===== src/rtl/alu_pin_cmd_loader.sv =====
// rtl/alu_pin_cmd_loader.sv - pin-side byte protocol: load opcode/operands, run one ALU op, return result and flags
module alu_pin_cmd_loader #(
    parameter int OP_W    = 4,
    parameter int TIMEOUT = 64,
    parameter int CNT_W   = 7
) (
    input  logic            clk,
    input  logic            rst_n,
    input  logic            ena,
    input  logic [7:0]      data_in,
    input  logic            strb_in,
    output logic [7:0]      data_out,
    output logic            ack_out,
    output logic            busy_out,
    output logic            err_out,
    output logic [OP_W-1:0] alu_op,
    output logic [7:0]      alu_a,
    output logic [7:0]      alu_b,
    output logic            alu_start,
    input  logic            alu_done,
    input  logic [15:0]     alu_result,
    input  logic [3:0]      alu_flags
);

    typedef enum logic [2:0] {
        S_IDLE, S_GET_A, S_GET_B, S_ISSUE, S_WAIT, S_OUT_LO, S_OUT_HI, S_OUT_FL
    } state_t;

    state_t            state_q, state_d;
    logic              sync1_q, sync1_d;
    logic              sync2_q, sync2_d;
    logic              sync3_q, sync3_d;
    logic [CNT_W-1:0]  cnt_q, cnt_d;
    logic [OP_W-1:0]   op_q, op_d;
    logic [7:0]        a_q, a_d;
    logic [7:0]        b_q, b_d;
    logic [15:0]       result_q, result_d;
    logic [3:0]        flags_q, flags_d;
    logic              err_q, err_d;
    logic              ack_q, ack_d;
    logic              busy_q, busy_d;
    logic [7:0]        dout_q, dout_d;
    logic              strb_edge;

    // Edges seen while disabled are dropped rather than queued.
    assign strb_edge = sync2_q & ~sync3_q & ena;

    always_comb begin
        state_d  = state_q;
        sync1_d  = strb_in;
        sync2_d  = sync1_q;
        sync3_d  = sync2_q;
        cnt_d    = cnt_q;
        op_d     = op_q;
        a_d      = a_q;
        b_d      = b_q;
        result_d = result_q;
        flags_d  = flags_q;
        err_d    = err_q;
        ack_d    = ack_q;
        dout_d   = dout_q;
        if (ena) begin
            case (state_q)
                S_IDLE: if (strb_edge) begin
                    op_d    = data_in[OP_W-1:0];
                    err_d   = 1'b0;
                    ack_d   = ~ack_q;
                    state_d = S_GET_A;
                end
                S_GET_A: if (strb_edge) begin
                    a_d     = data_in;
                    ack_d   = ~ack_q;
                    state_d = S_GET_B;
                end
                S_GET_B: if (strb_edge) begin
                    b_d     = data_in;
                    ack_d   = ~ack_q;
                    state_d = S_ISSUE;
                end
                S_ISSUE: begin
                    cnt_d   = '0;
                    state_d = S_WAIT;
                end
                S_WAIT: begin
                    cnt_d = cnt_q + CNT_W'(1);
                    // A done arriving on the final wait cycle still wins over the timeout.
                    if (alu_done) begin
                        result_d = alu_result;
                        flags_d  = alu_flags;
                        dout_d   = alu_result[7:0];
                        state_d  = S_OUT_LO;
                    end else if (cnt_d == CNT_W'(TIMEOUT - 1)) begin
                        result_d = '0;
                        flags_d  = '0;
                        err_d    = 1'b1;
                        dout_d   = '0;
                        state_d  = S_OUT_LO;
                    end
                end
                S_OUT_LO: if (strb_edge) begin
                    dout_d  = result_q[15:8];
                    ack_d   = ~ack_q;
                    state_d = S_OUT_HI;
                end
                S_OUT_HI: if (strb_edge) begin
                    dout_d  = {flags_q, 3'b000, err_q};
                    ack_d   = ~ack_q;
                    state_d = S_OUT_FL;
                end
                S_OUT_FL: if (strb_edge) begin
                    ack_d   = ~ack_q;
                    state_d = S_IDLE;
                end
                default: state_d = S_IDLE;
            endcase
        end
        busy_d = (state_d == S_ISSUE) || (state_d == S_WAIT);
    end

    always_ff @(posedge clk or negedge rst_n) begin
        if (!rst_n) begin
            state_q  <= S_IDLE;
            sync1_q  <= 1'b0;
            sync2_q  <= 1'b0;
            sync3_q  <= 1'b0;
            cnt_q    <= '0;
            op_q     <= '0;
            a_q      <= '0;
            b_q      <= '0;
            result_q <= '0;
            flags_q  <= '0;
            err_q    <= 1'b0;
            ack_q    <= 1'b0;
            busy_q   <= 1'b0;
            dout_q   <= '0;
        end else begin
            state_q  <= state_d;
            sync1_q  <= sync1_d;
            sync2_q  <= sync2_d;
            sync3_q  <= sync3_d;
            cnt_q    <= cnt_d;
            op_q     <= op_d;
            a_q      <= a_d;
            b_q      <= b_d;
            result_q <= result_d;
            flags_q  <= flags_d;
            err_q    <= err_d;
            ack_q    <= ack_d;
            busy_q   <= busy_d;
            dout_q   <= dout_d;
        end
    end

    // Gated by ena so a pulse held off in ISSUE fires on the first enabled cycle.
    assign alu_start = ena && (state_q == S_ISSUE);
    assign data_out  = dout_q;
    assign ack_out   = ack_q;
    assign busy_out  = busy_q;
    assign err_out   = err_q;
    assign alu_op    = op_q;
    assign alu_a     = a_q;
    assign alu_b     = b_q;

endmodule


===== config.mk =====
export PLATFORM = asap7
export DESIGN_NAME = alu_pin_cmd_loader
export DESIGN_NICKNAME = d
export VERILOG_FILES = /design/src/rtl/alu_pin_cmd_loader.sv
export SDC_FILE = /design/constraint.sdc
export NUM_CORES = 1
export LEC_CHECK = 0
export BUFFER_PORTS_ARGS = -buffer_cell BUFx2_ASAP7_75t_R
export CAP_MARGIN = 20
export CORE_MARGIN = 1
export CORE_UTILIZATION = 35
export CORNER = BC
export CTS_BUF_LIST = BUFx2_ASAP7_75t_R
export DETAILED_ROUTE_END_ITERATION = 6
export PLACE_DENSITY = 0.63
export SETUP_SLACK_MARGIN = 20.0
export SYNTH_ARGS = -nofsm -noshare
export SYNTH_HDL_FRONTEND = slang
export SYNTH_SLANG_ARGS = --single-unit

===== constraint.sdc =====
# times in ps, capacitances in fF
create_clock -name clk -period 483 [get_ports clk]
set_input_delay 72.45 -clock clk [delete_from_list [all_inputs] [get_ports clk]]
set_output_delay 72.45 -clock clk [all_outputs]
set_load 1 [all_outputs]

After elaboration in Yosys (flattened, before gate mapping)
Cells that the tools add are included.

Add/sub/neg operators: 1. Multipliers: 0. Divide/modulo/power cells: 0. $lt $le $gt $ge: 0. Equal/unequal tests: 16. Shifts and indexed selects: 0. Multiplexer cells: 24. Bitwise operators: 4. Reductions and logical operators: 16.

Operators by type and width (count): $mux W16 (2); $mux W8 (4); $mux W3 (9); $pmux W3 S8 (1); $pmux W8 S3 (1); $eq A3 B3 Y1 const B (5); $reduce_and A3 Y1 (5); $pmux W7 S2 (1); $ne A2 B2 Y1 const B (5); $reduce_and A5 Y1 (2); $eq A3 B2 Y1 const B (3); $mux W4 (2); $add A7 B1 Y7 const B (1); $eq A7 B6 Y1 const B (1); $reduce_bool A2 Y1 (3); $reduce_or A6 Y1 (1); $eq A3 B1 Y1 const B (1); $logic_not A3 Y1 (1); $mux W1 (3); $ne A3 B3 Y1 const B (1); $reduce_bool A3 Y1 (1); $and A1 B1 Y1 (2); $not A1 Y1 (2); $pmux W1 S2 (1); other kinds (3) (3).

Flip-flop bits (word level): 64. Latch bits: 0. RAM bits: 0. ROM bits: 0. Input port bits: 33. Logic and storage cells: 75. Memories: 0.

Longest topological paths before layout
Gate-level depths: netlist of the first run.

Depth in word-level cells: 8. Depth in mapped cells: 7.

Least setup slack after synthesis of the first run
OpenSTA, ideal clock, no wires.

Path kind: input -> register. Start: input port ena. End: register b_q[6], in the netlist alu_b[6]. Arrival time: 191.3 ps. Data required time: 477.8 ps. Setup slack: 286.5 ps. Cell stages on the path: 7. Buffers on the path: 3. Cell sequence: BUFx6f -> AND4x2 -> AND3x1 -> BUFx6f -> BUFx12f -> NOR2x1 -> AO21x2.

Word-level cells in the longest chain between the ends: 2.

Ends and longest elaborated chain: start: declaration (line 9) `input logic ena,`; $and A1 B1 Y1 (line 46) `assign strb_edge = sync2_q & ~sync3_q & ena;`; $reduce_and A3 Y1 (no line) *; end signal: assignment (line 129) `b_q <= '0;`; end signal: assignment (line 144) `b_q <= b_d;`; end: declaration (line 36) `logic [7:0] b_q, b_d;`.

Every way passes the cells marked *; elsewhere a longest branch is shown, timed or not. A chain may end at the register's enable or synchronous reset.

Worst setup path after layout of the first run
Start: register state_q[1]. End: output port alu_start.

Word-level cells in the longest chain between the ends: 2.

Ends and longest elaborated chain: start: declaration (line 29) `state_t state_q, state_d;`; start signal: assignment (line 137) `state_q <= state_d;`; $eq A3 B2 Y1 (line 155) `assign alu_start = ena && (state_q == S_ISSUE);`; $logic_and A1 B1 Y1 (line 155); end: declaration (line 19) `output logic alu_start,`.

No other way between the ends.

==> flow_summary_export.csv, run 1 <==
group,metric,value,unit
sta,slew_headroom,40.3,%
power_and_ir_drop,totalPowerFinal,752,uW
grt,gr-total-overflow,0,
sta,period_needed,289,ps
routing,drc,0,
synth,synth_cells,278,
floorplan,start_util,36.2,%
sta,rsz0062_at_grt,"false",
worst_setup_path,path_cells,"NOR2x1 -> AND2x2 -> NAND2x1 -> INVx1 -> BUFx2",
placement,gp_routability_congestion,0.510,
sta,tightest_slew,191,ps
cts,hold_buffers,0,
routing,drtIter0Drc,66,
synth,yosysWarnings,1,
routing,drtPass1Iterations,4,
power_and_ir_drop,vdd_drop_max,4.03,mV
worst_setup_path,startpoint_type,"flop",
grt,grt_max_degree,57,
finish,area_growth,19.9,%
sta,clock_skew,4.76,ps
floorplan,rows,39,
routing,post_drt_wl_per_cell,1.65,um
placement,dp_hpwl,576,um
grt,grt_pass1_vias,2734,
grt,track_usage,5.82,%
synth,seq_area_frac_synth,51.8,%
power_and_ir_drop,leakagePower,21.2,nW
cts,clockBufferDepth,2,
worst_setup_path,cp_top_family,"flip-flops",
floorplan,die-area,164,um2
synth,synth-seq-cells,56,
floorplan,chipWidth,12.8,um
cts,tritoncts,"built",
floorplan,coreArea,113,um2
finish,n_antenna_cell,0,
cts,numCtsBuffers,5,
routing,wl,773,um
routing,num_vias,2761,
sta,fmax,3.46,GHz
cts,cts.sinks,56,
worst_setup_path,critPathRequiredTime,411,ps
floorplan,ios,65,
floorplan,chipHeight,12.8,um
finish,fillers,606,
cts,insertion_delay,45,ps
worst_setup_path,slowest_delay,76,ps
grt,grt_pass1_wl,1240,um
cts,cts.clk_slew.worst_paths,39,ps
cts,cts_post_setup_buffers_inserted,0,
cts,htreeDepth,2,
status,status,"finished, final reports clean",
sta,report.final.slew_viol_count,0,
finish,layout-drive-gt1-share,28.6,%
worst_setup_path,worstPathArrival,217,ps
finish,nets,423,
worst_setup_path,crit_slowest_cell,"DFFASRHQNx1",
worst_hold_path,hold_path.class,"input port to flop",
sta,fin_crit_sh,59.9,%
sta,fin_tns_setup,0,ps
worst_setup_path,path_buf_inv,2,
flow_run,max_cap_viol_count,0,
synth,syn_avg_cell_area,0.147,um2
synth,synth.distinct_cells,38,
synth,synthesis.area,41.0,um2
cts,root_buffer,"BUFx2",
power_and_ir_drop,cellPowerDensity,15300,nW/um2
worst_setup_path,path_class,"flop to output pin",
sta,setup_viol,0,
worst_setup_path,cp-end-kind,"output pin",
placement,numPortBuffers,64,
sta,final-hold-violation-count,0,
worst_setup_path,crit_fanout,10,
routing,ant_nets,0,
cts,cts_resized,0,
routing,viasPerCell,5.89,
[report_power, final]
group          internal, mW  switching (mW)
clock network        0.0194          0.0603
logic                 0.182           0.158
registers             0.270          0.0622
total                 0.471           0.280
[cell type report]
| cell class | count | area (um2) | area share, % |
|---|---|---|---|
| tie cells | 56 | 2.45 | 4.99 |
| flip-flops and latches | 56 | 21.2 | 43.2 |
| well taps | 78 | 2.27 | 4.63 |
| repair buffers | 64 | 4.67 | 9.50 |
| clock inverters | 3 | 0.277 | 0.564 |
| clock buffers | 5 | 0.365 | 0.742 |
| multi-input cells | 148 | 15.2 | 30.9 |
| inverters | 59 | 2.68 | 5.46 |
[cell families (layout without fill, tap and decap cells)]
group                     count (synthesis)  in the layout  share of synthesized area, %
xor gates and xnor gates                  4              4                          1.64
buffers and inverters                    73            131                          11.0
DFF                                      56             56                          51.8
and+or+nand+nor                          60             60                          13.9
AOI/OAI and AO/OA                        84             84                          21.5
other                                     1             56                         0.107
[placed cells by master, fill, tap and decap left out, types with 3 or more instances in the layout]
| cell type | netlist | routed |
|---|---|---|
| BUFx2 | 3 | 69 |
| INVx1 | 56 | 56 |
| DFFASRHQNx1 | 56 | 56 |
| TIEHIx1 | 1 | 56 |
| AO21x1 | 39 | 39 |
| NOR2x1 | 21 | 21 |
| OA21x2 | 16 | 16 |
| AO32x1 | 12 | 12 |
| NAND2x1 | 9 | 9 |
| AND3x1 | 8 | 8 |
| OAI22x1 | 5 | 5 |
| AND4x2 | 4 | 4 |
| OR3x1 | 4 | 4 |
| AND2x2 | 3 | 3 |
| OR2x2 | 3 | 3 |
[routing by layer]
layer  share of wire [%]  GRT usage (%)  wire [um]  vias to the layer above
M7                     0              0          0                        -
M6                     0              0          0                        0
M5                   5.3           2.46         41                        0
M4                   6.7           1.80         52                       49
M3                    48           11.6        372                      138
M2                    40           12.7        306                     1499
M1                     -              -          -                     1075
[stage by stage]
step / cell area [um2] / hold WS (ps) / std cells / util (%) / setup slack, ps
floorplan: 43.4 / 30.8 / 333 / - / 286
global placement: 48.5 / 31.3 / 461 / 42.8 / 250
detailed placement: 48.5 / 31.3 / 461 / 42.8 / 248
CTS: 49.1 / 20.3 / 469 / 43.4 / 192
global route: 49.1 / 18.0 / 469 / 43.4 / 184
finish: 49.1 / 22.1 / 469 / 43.4 / 194
[cells in the mapped netlist (all sizes together)]
cell type	number	area share [%]
AND2	3	0.64
AND3	9	2.0
AND4	4	1.1
AND5	1	0.28
AO21	41	8.8
AO22	2	0.64
AO222	1	0.43
AO31	1	0.57
AO32	12	3.4
AOI21	1	0.28
AOI211	1	0.43
BUF	14	4.4
DFFASRHQN	56	52
INV	59	6.6
NAND2	10	2.3
NAND3	1	0.39
NOR2	22	4.8
NOR3	1	0.39
OA21	16	4.0
OA211	2	0.57
OAI21	2	0.57
OAI22	5	1.8
OR2	3	0.64
OR3	4	0.85
OR4	2	0.50
TIEHI	1	0.11
XNOR2	3	1.2
XOR2	1	0.43
[final timing paths]
kind	depth (start not counted)	start	endpoint	slack [ps]
setup reg to reg	5	state_q[0]	data_out[5]	257
hold / removal	1	strb_in	sync1_q	22
setup / recovery	5	state_q[1]	alu_start	194
hold reg to reg	1	sync1_q	sync2_q	32
max in group asynchronous	1	rst_n	data_out[3]	385
min in group asynchronous	1	rst_n	sync1_q	59
[registers in the layout, indices dropped and copies added (netlist names)]
name      count
sync1_q       1
alu_b         8
sync2_q       1
err_out       1
alu_op        4
data_out      8
cnt_q         7
flags_q       4
result_q      8
sync3_q       1
alu_a         8
state_q       3
busy_out      1
ack_out       1
Power figures use the tool's default switching activity.
==> inputs of run 2 (changes only) <==
- clock period: 483 -> 300 ps (I/O delays scaled with it)
==> flow_summary_export.csv, run 2 (synthesized netlist as in run 1, its figures left out) <==
group,metric,value,unit
finish,n_antenna_cell,0,
finish,final_area,49.1,um2
finish,area_growth,20.0,%
sta,rsz0062_at_grt,"false",
worst_setup_path,path_class,"flop to output pin",
worst_setup_path,crit_slowest_cell,"DFFASRHQNx1",
placement,dp_hpwl,571,um
cts,hold_buffers,1,
cts,tritoncts,"built",
worst_setup_path,critPathRequiredTime,255,ps
routing,m2_length,298,um
placement,numPortBuffers,64,
finish,layout-drive-gt1-share,28.8,%
grt,busiest_layer,"M2",
flow_run,max_cap_viol_count,0,
cts,cts.clk_slew.worst_paths,36,ps
routing,drtPass1Iterations,3,
sta,fmax,3.85,GHz
worst_setup_path,slowest_delay,75,ps
routing,wl,760,um
routing,viasPerCell,5.94,
floorplan,ios,65,
power_and_ir_drop,vdd_drop_max,6.85,mV
sta,tightest_slew,192,ps
routing,drc,0,
finish,fillers,615,
power_and_ir_drop,leakagePower,21.2,nW
finish,fin_util,43.4,%
sta,fin_tns_setup,0,ps
finish,regArea,21.2,um2
routing,ant_nets,0,
routing,drtIter0Drc,46,
grt,use_m3,11.0,%
cts,cts_post_setup_buffers_inserted,0,
floorplan,die-area,164,um2
finish,multi_input_area,15.2,um2
floorplan,start_util,36.2,%
cts,insertion_delay,43,ps
cts,clockBufferDepth,2,
floorplan,chipWidth,12.8,um
routing,wl_m3,366,um
finish,nets,424,
sta,setup_viol,0,
grt,grt_pass1_wl,1250,um
sta,final-hold-violation-count,0,
finish,layout_commonest_cell,"BUFx2",
status,status,"finished, final reports clean",
sta,clock_skew,4.35,ps
routing,post_drt_wl_per_cell,1.62,um
sta,slew_headroom,39.9,%
grt,gr-total-overflow,0,
sta,hold_ws,8.38,ps
grt,track_usage,5.78,%
floorplan,rows,39,
routing,wl_m4,51,um
worst_setup_path,path_cells,"NOR2x1 -> AND2x2 -> NAND2x1 -> INVx1 -> BUFx2",
grt,grtUsagem4,1.85,%
worst_setup_path,crit_fanout,10,
placement,gp_routability_congestion,0.534,
worst_setup_path,cp-end-kind,"output pin",
worst_setup_path,worstPathArrival,214,ps
cts,numCtsBuffers,5,
cts,htreeDepth,2,
cts,root_buffer,"BUFx2",
grt,use_m2,13.2,%
worst_hold_path,hold_path.class,"input port to flop",
placement,placed_cell_area,48.5,um2
worst_setup_path,startpoint_type,"flop",
cts,cts.sinks,56,
grt,grt_pass1_vias,2717,
floorplan,coreArea,113,um2
cts,cts_resized,0,
power_and_ir_drop,totalPowerFinal,1.20,mW
finish,final_cell_mix,"70 x BUFx2, 56 x INVx1, 56 x DFFASRHQNx1, 56 x TIEHIx1, 39 x AO21x1",
grt,grt_max_degree,57,
sta,period_needed,259,ps
sta,fin_crit_sh,86.5,%
power_and_ir_drop,cellPowerDensity,24400,nW/um2
sta,report.final.slew_viol_count,0,
routing,num_vias,2792,
floorplan,chipHeight,12.8,um
-- run 2: cell count changes in the layout (fill, tap and decap cells not counted), sizes merged --
cell | previous run | this run
BUF | 69 | 70
-- run 2: metrics by stage --
step	worst slack [ps]	std cells
2_1_floorplan	118	333
3_3_place_gp	90.1	461
4_1_cts	38.2	470
5_1_grt	29.3	470
6_report	40.6	470
3_5_place_dp	86.7	461
-- run 2: report_power, final --
group / switching (mW) / internal [mW]
combinational: 0.253 / 0.293
sequential: 0.0991 / 0.434
clock: 0.0903 / 0.0287
total: 0.443 / 0.756
-- run 2: layout make-up --
| cell class | count | area share, % |
|---|---|---|
| Clock buffer | 5 | 0.742 |
| Clock inverter | 3 | 0.445 |
| Inverter | 59 | 5.46 |
| Multi-Input combinational cell | 148 | 30.9 |
| Sequential cell | 56 | 43.2 |
| Tap cell | 78 | 4.63 |
| Tie cell | 56 | 4.99 |
| Timing Repair Buffer | 65 | 9.64 |
-- run 2: critical path: cells and delay by family, from the launching register on --
family	cells	cell delay [ps]
AND/OR/NAND/NOR	3	65
buffers and inverters	2	30
flip-flops	1	75
-- run 2: worst paths after layout --
kind                             from  slack (ps)           to  depth (start not counted)
hold / removal                strb_in           8      sync1_q                          2
setup / recovery           state_q[1]          41    alu_start                          5
setup reg to reg           state_q[0]          79  data_out[5]                          5
hold reg to reg               sync1_q          32      sync2_q                          1
max in group asynchronous       rst_n         228  data_out[5]                          1
min in group asynchronous       rst_n          28    alu_op[0]                          1
-- run 2: metal layers --
layer,vias up,part of all wire [%]
M4,50,6.7
M1,1078,-
M7,-,0
M6,0,0
M3,151,48
M2,1513,39
M5,0,5.7
==> inputs of run 3 (changes only) <==
- CORE_MARGIN: 1 -> 0.5
==> flow_summary_export.csv, run 3 (synthesized netlist as in run 1, its figures left out) <==
group,metric,value,unit
power_and_ir_drop,cellPowerDensity,24500,nW/um2
sta,period_needed,263,ps
finish,fin_util,43.7,%
sta,fin_crit_sh,87.8,%
grt,grt_pass1_vias,2679,
routing,post_drt_wl_per_cell,1.55,um
floorplan,chipHeight,11.8,um
power_and_ir_drop,leakagePower,21.3,nW
worst_setup_path,reg2reg_from,"state_q[0]",
grt,grtUsagem4,1.72,%
finish,area_growth,20.7,%
cts,clockBufferDepth,2,
finish,nets,424,
finish,regArea,21.2,um2
routing,viasPerCell,5.88,
grt,use_m2,15.6,%
finish,layout_commonest_cell,"BUFx2",
sta,final-hold-violation-count,0,
power_and_ir_drop,vdd_drop_max,6.26,mV
grt,busiest_layer,"M2",
worst_setup_path,cp-end-kind,"output pin",
worst_setup_path,r2r_cells,5,
finish,layout-drive-gt1-share,28.8,%
sta,report.final.slew_viol_count,0,
cts,cts.sinks,56,
flow_run,max_cap_viol_count,0,
worst_hold_path,holdPathEnd,"sync1_q",
floorplan,rows,39,
worst_setup_path,r2r_end,"data_out[6]",
sta,hold_ws,6.06,ps
worst_hold_path,min-delay-start,"strb_in",
worst_setup_path,startpoint_type,"flop",
worst_setup_path,crit_fanout,10,
finish,n_antenna_cell,0,
sta,fmax,3.80,GHz
sta,setup_viol,0,
sta,tightest_slew,183,ps
floorplan,chipWidth,11.8,um
cts,numCtsBuffers,5,
sta,fin_tns_setup,0,ps
floorplan,start_util,36.2,%
cts,cts.clk_slew.worst_paths,39,ps
grt,gr-total-overflow,0,
power_and_ir_drop,totalPowerFinal,1.21,mW
cts,htreeDepth,2,
finish,multi_input_area,15.2,um2
routing,drc,0,
sta,clock_skew,4.88,ps
grt,grt_max_degree,57,
routing,num_vias,2762,
placement,gp_routability_congestion,0.533,
sta,slew_headroom,42.7,%
finish,final_cell_mix,"70 x BUFx2, 56 x INVx1, 56 x DFFASRHQNx1, 56 x TIEHIx1, 39 x AO21x1",
sta,rsz0062_at_grt,"false",
grt,track_usage,6.73,%
grt,use_m3,13.3,%
cts,root_buffer,"BUFx2",
floorplan,ios,65,
routing,drtIter0Drc,74,
status,status,"finished, final reports clean",
floorplan,coreArea,113,um2
floorplan,die-area,140,um2
placement,dp_hpwl,534,um
cts,cts_post_setup_buffers_inserted,0,
cts,tritoncts,"built",
worst_setup_path,critPathRequiredTime,255,ps
worst_setup_path,worstPathArrival,218,ps
routing,wl,728,um
worst_setup_path,path_class,"flop to output pin",
worst_setup_path,ff2ff_setup_slack,77,ps
worst_hold_path,hold_path.class,"input port to flop",
placement,numPortBuffers,64,
routing,ant_nets,0,
grt,grt_pass1_wl,1200,um
cts,insertion_delay,46,ps
worst_hold_path,min_path_cells,2,
routing,drtPass1Iterations,4,
finish,fillers,584,
## run 3: changes by cell type in the layout (fill, tap and decap cells not counted)
cell / previous run / this run
INVx3: 1 / 0
CKINVDCx5p33: 0 / 1
INVx2: 3 / 2
INVx5: 0 / 2
INVx4: 1 / 0
## run 3: metrics by stage
step           std cells  setup WS, ps  instance area (um2)
6_report             470          36.6                 49.4
5_1_grt              470          24.5                 49.4
4_1_cts              470          35.1                 49.4
3_5_place_dp         461          85.1                 48.5
3_3_place_gp         461          89.7                 48.5
2_1_floorplan        333           118                 43.4
## run 3: metal layers
metal | part of all wire [%] | up-vias | routed length (um)
M4 | 6.6 | 49 | 48
M2 | 40 | 1494 | 290
M6 | 0 | 0 | 0
M1 | - | 1078 | -
M3 | 48 | 141 | 352
M5 | 5.1 | 0 | 37
M7 | 0 | - | 0
## run 3: worst max-delay path: stages, from the launching register on
cell	delay, ps
DFFASRHQNx1	76
NOR2x1	25
AND2x2	24
NAND2x1	16
INVx1	14
BUFx2	17
## run 3: what timing repair did
action | 4_1_cts | 5_1_grt
gates resized for setup | 0 | 0
hold buffers | 1 | 0
endpoints found under the hold margin | 1 | 0
## run 3: area by class of cell
class	instances	area share, %
well taps	78	4.60
repair buffers	65	9.58
inverters	59	5.43
flip-flops and latches	56	42.9
clock inverters	3	1.06
tie cells	56	4.95
clock buffers	5	0.737
multi-input cells	148	30.7
## run 3: worst max path at each step
stage	to	depth (start not counted)	from	slack (ps)
finish	alu_start	5	state_q[1]	37
global route	alu_start	5	state_q[1]	25
CTS	alu_start	5	state_q[1]	35
detailed placement	data_out[6]	5	state_q[0]	85
global placement	data_out[6]	5	state_q[0]	90
floorplan	data_out[0]	6	state_q[2]	118
## run 3: where the power goes
part,switching [mW],internal (mW),total (mW),leakage [nW]
Sequential,0.0997,0.434,0.534,6.59
Combinational,0.252,0.293,0.545,14.2
Clock,0.0998,0.0336,0.133,0.474
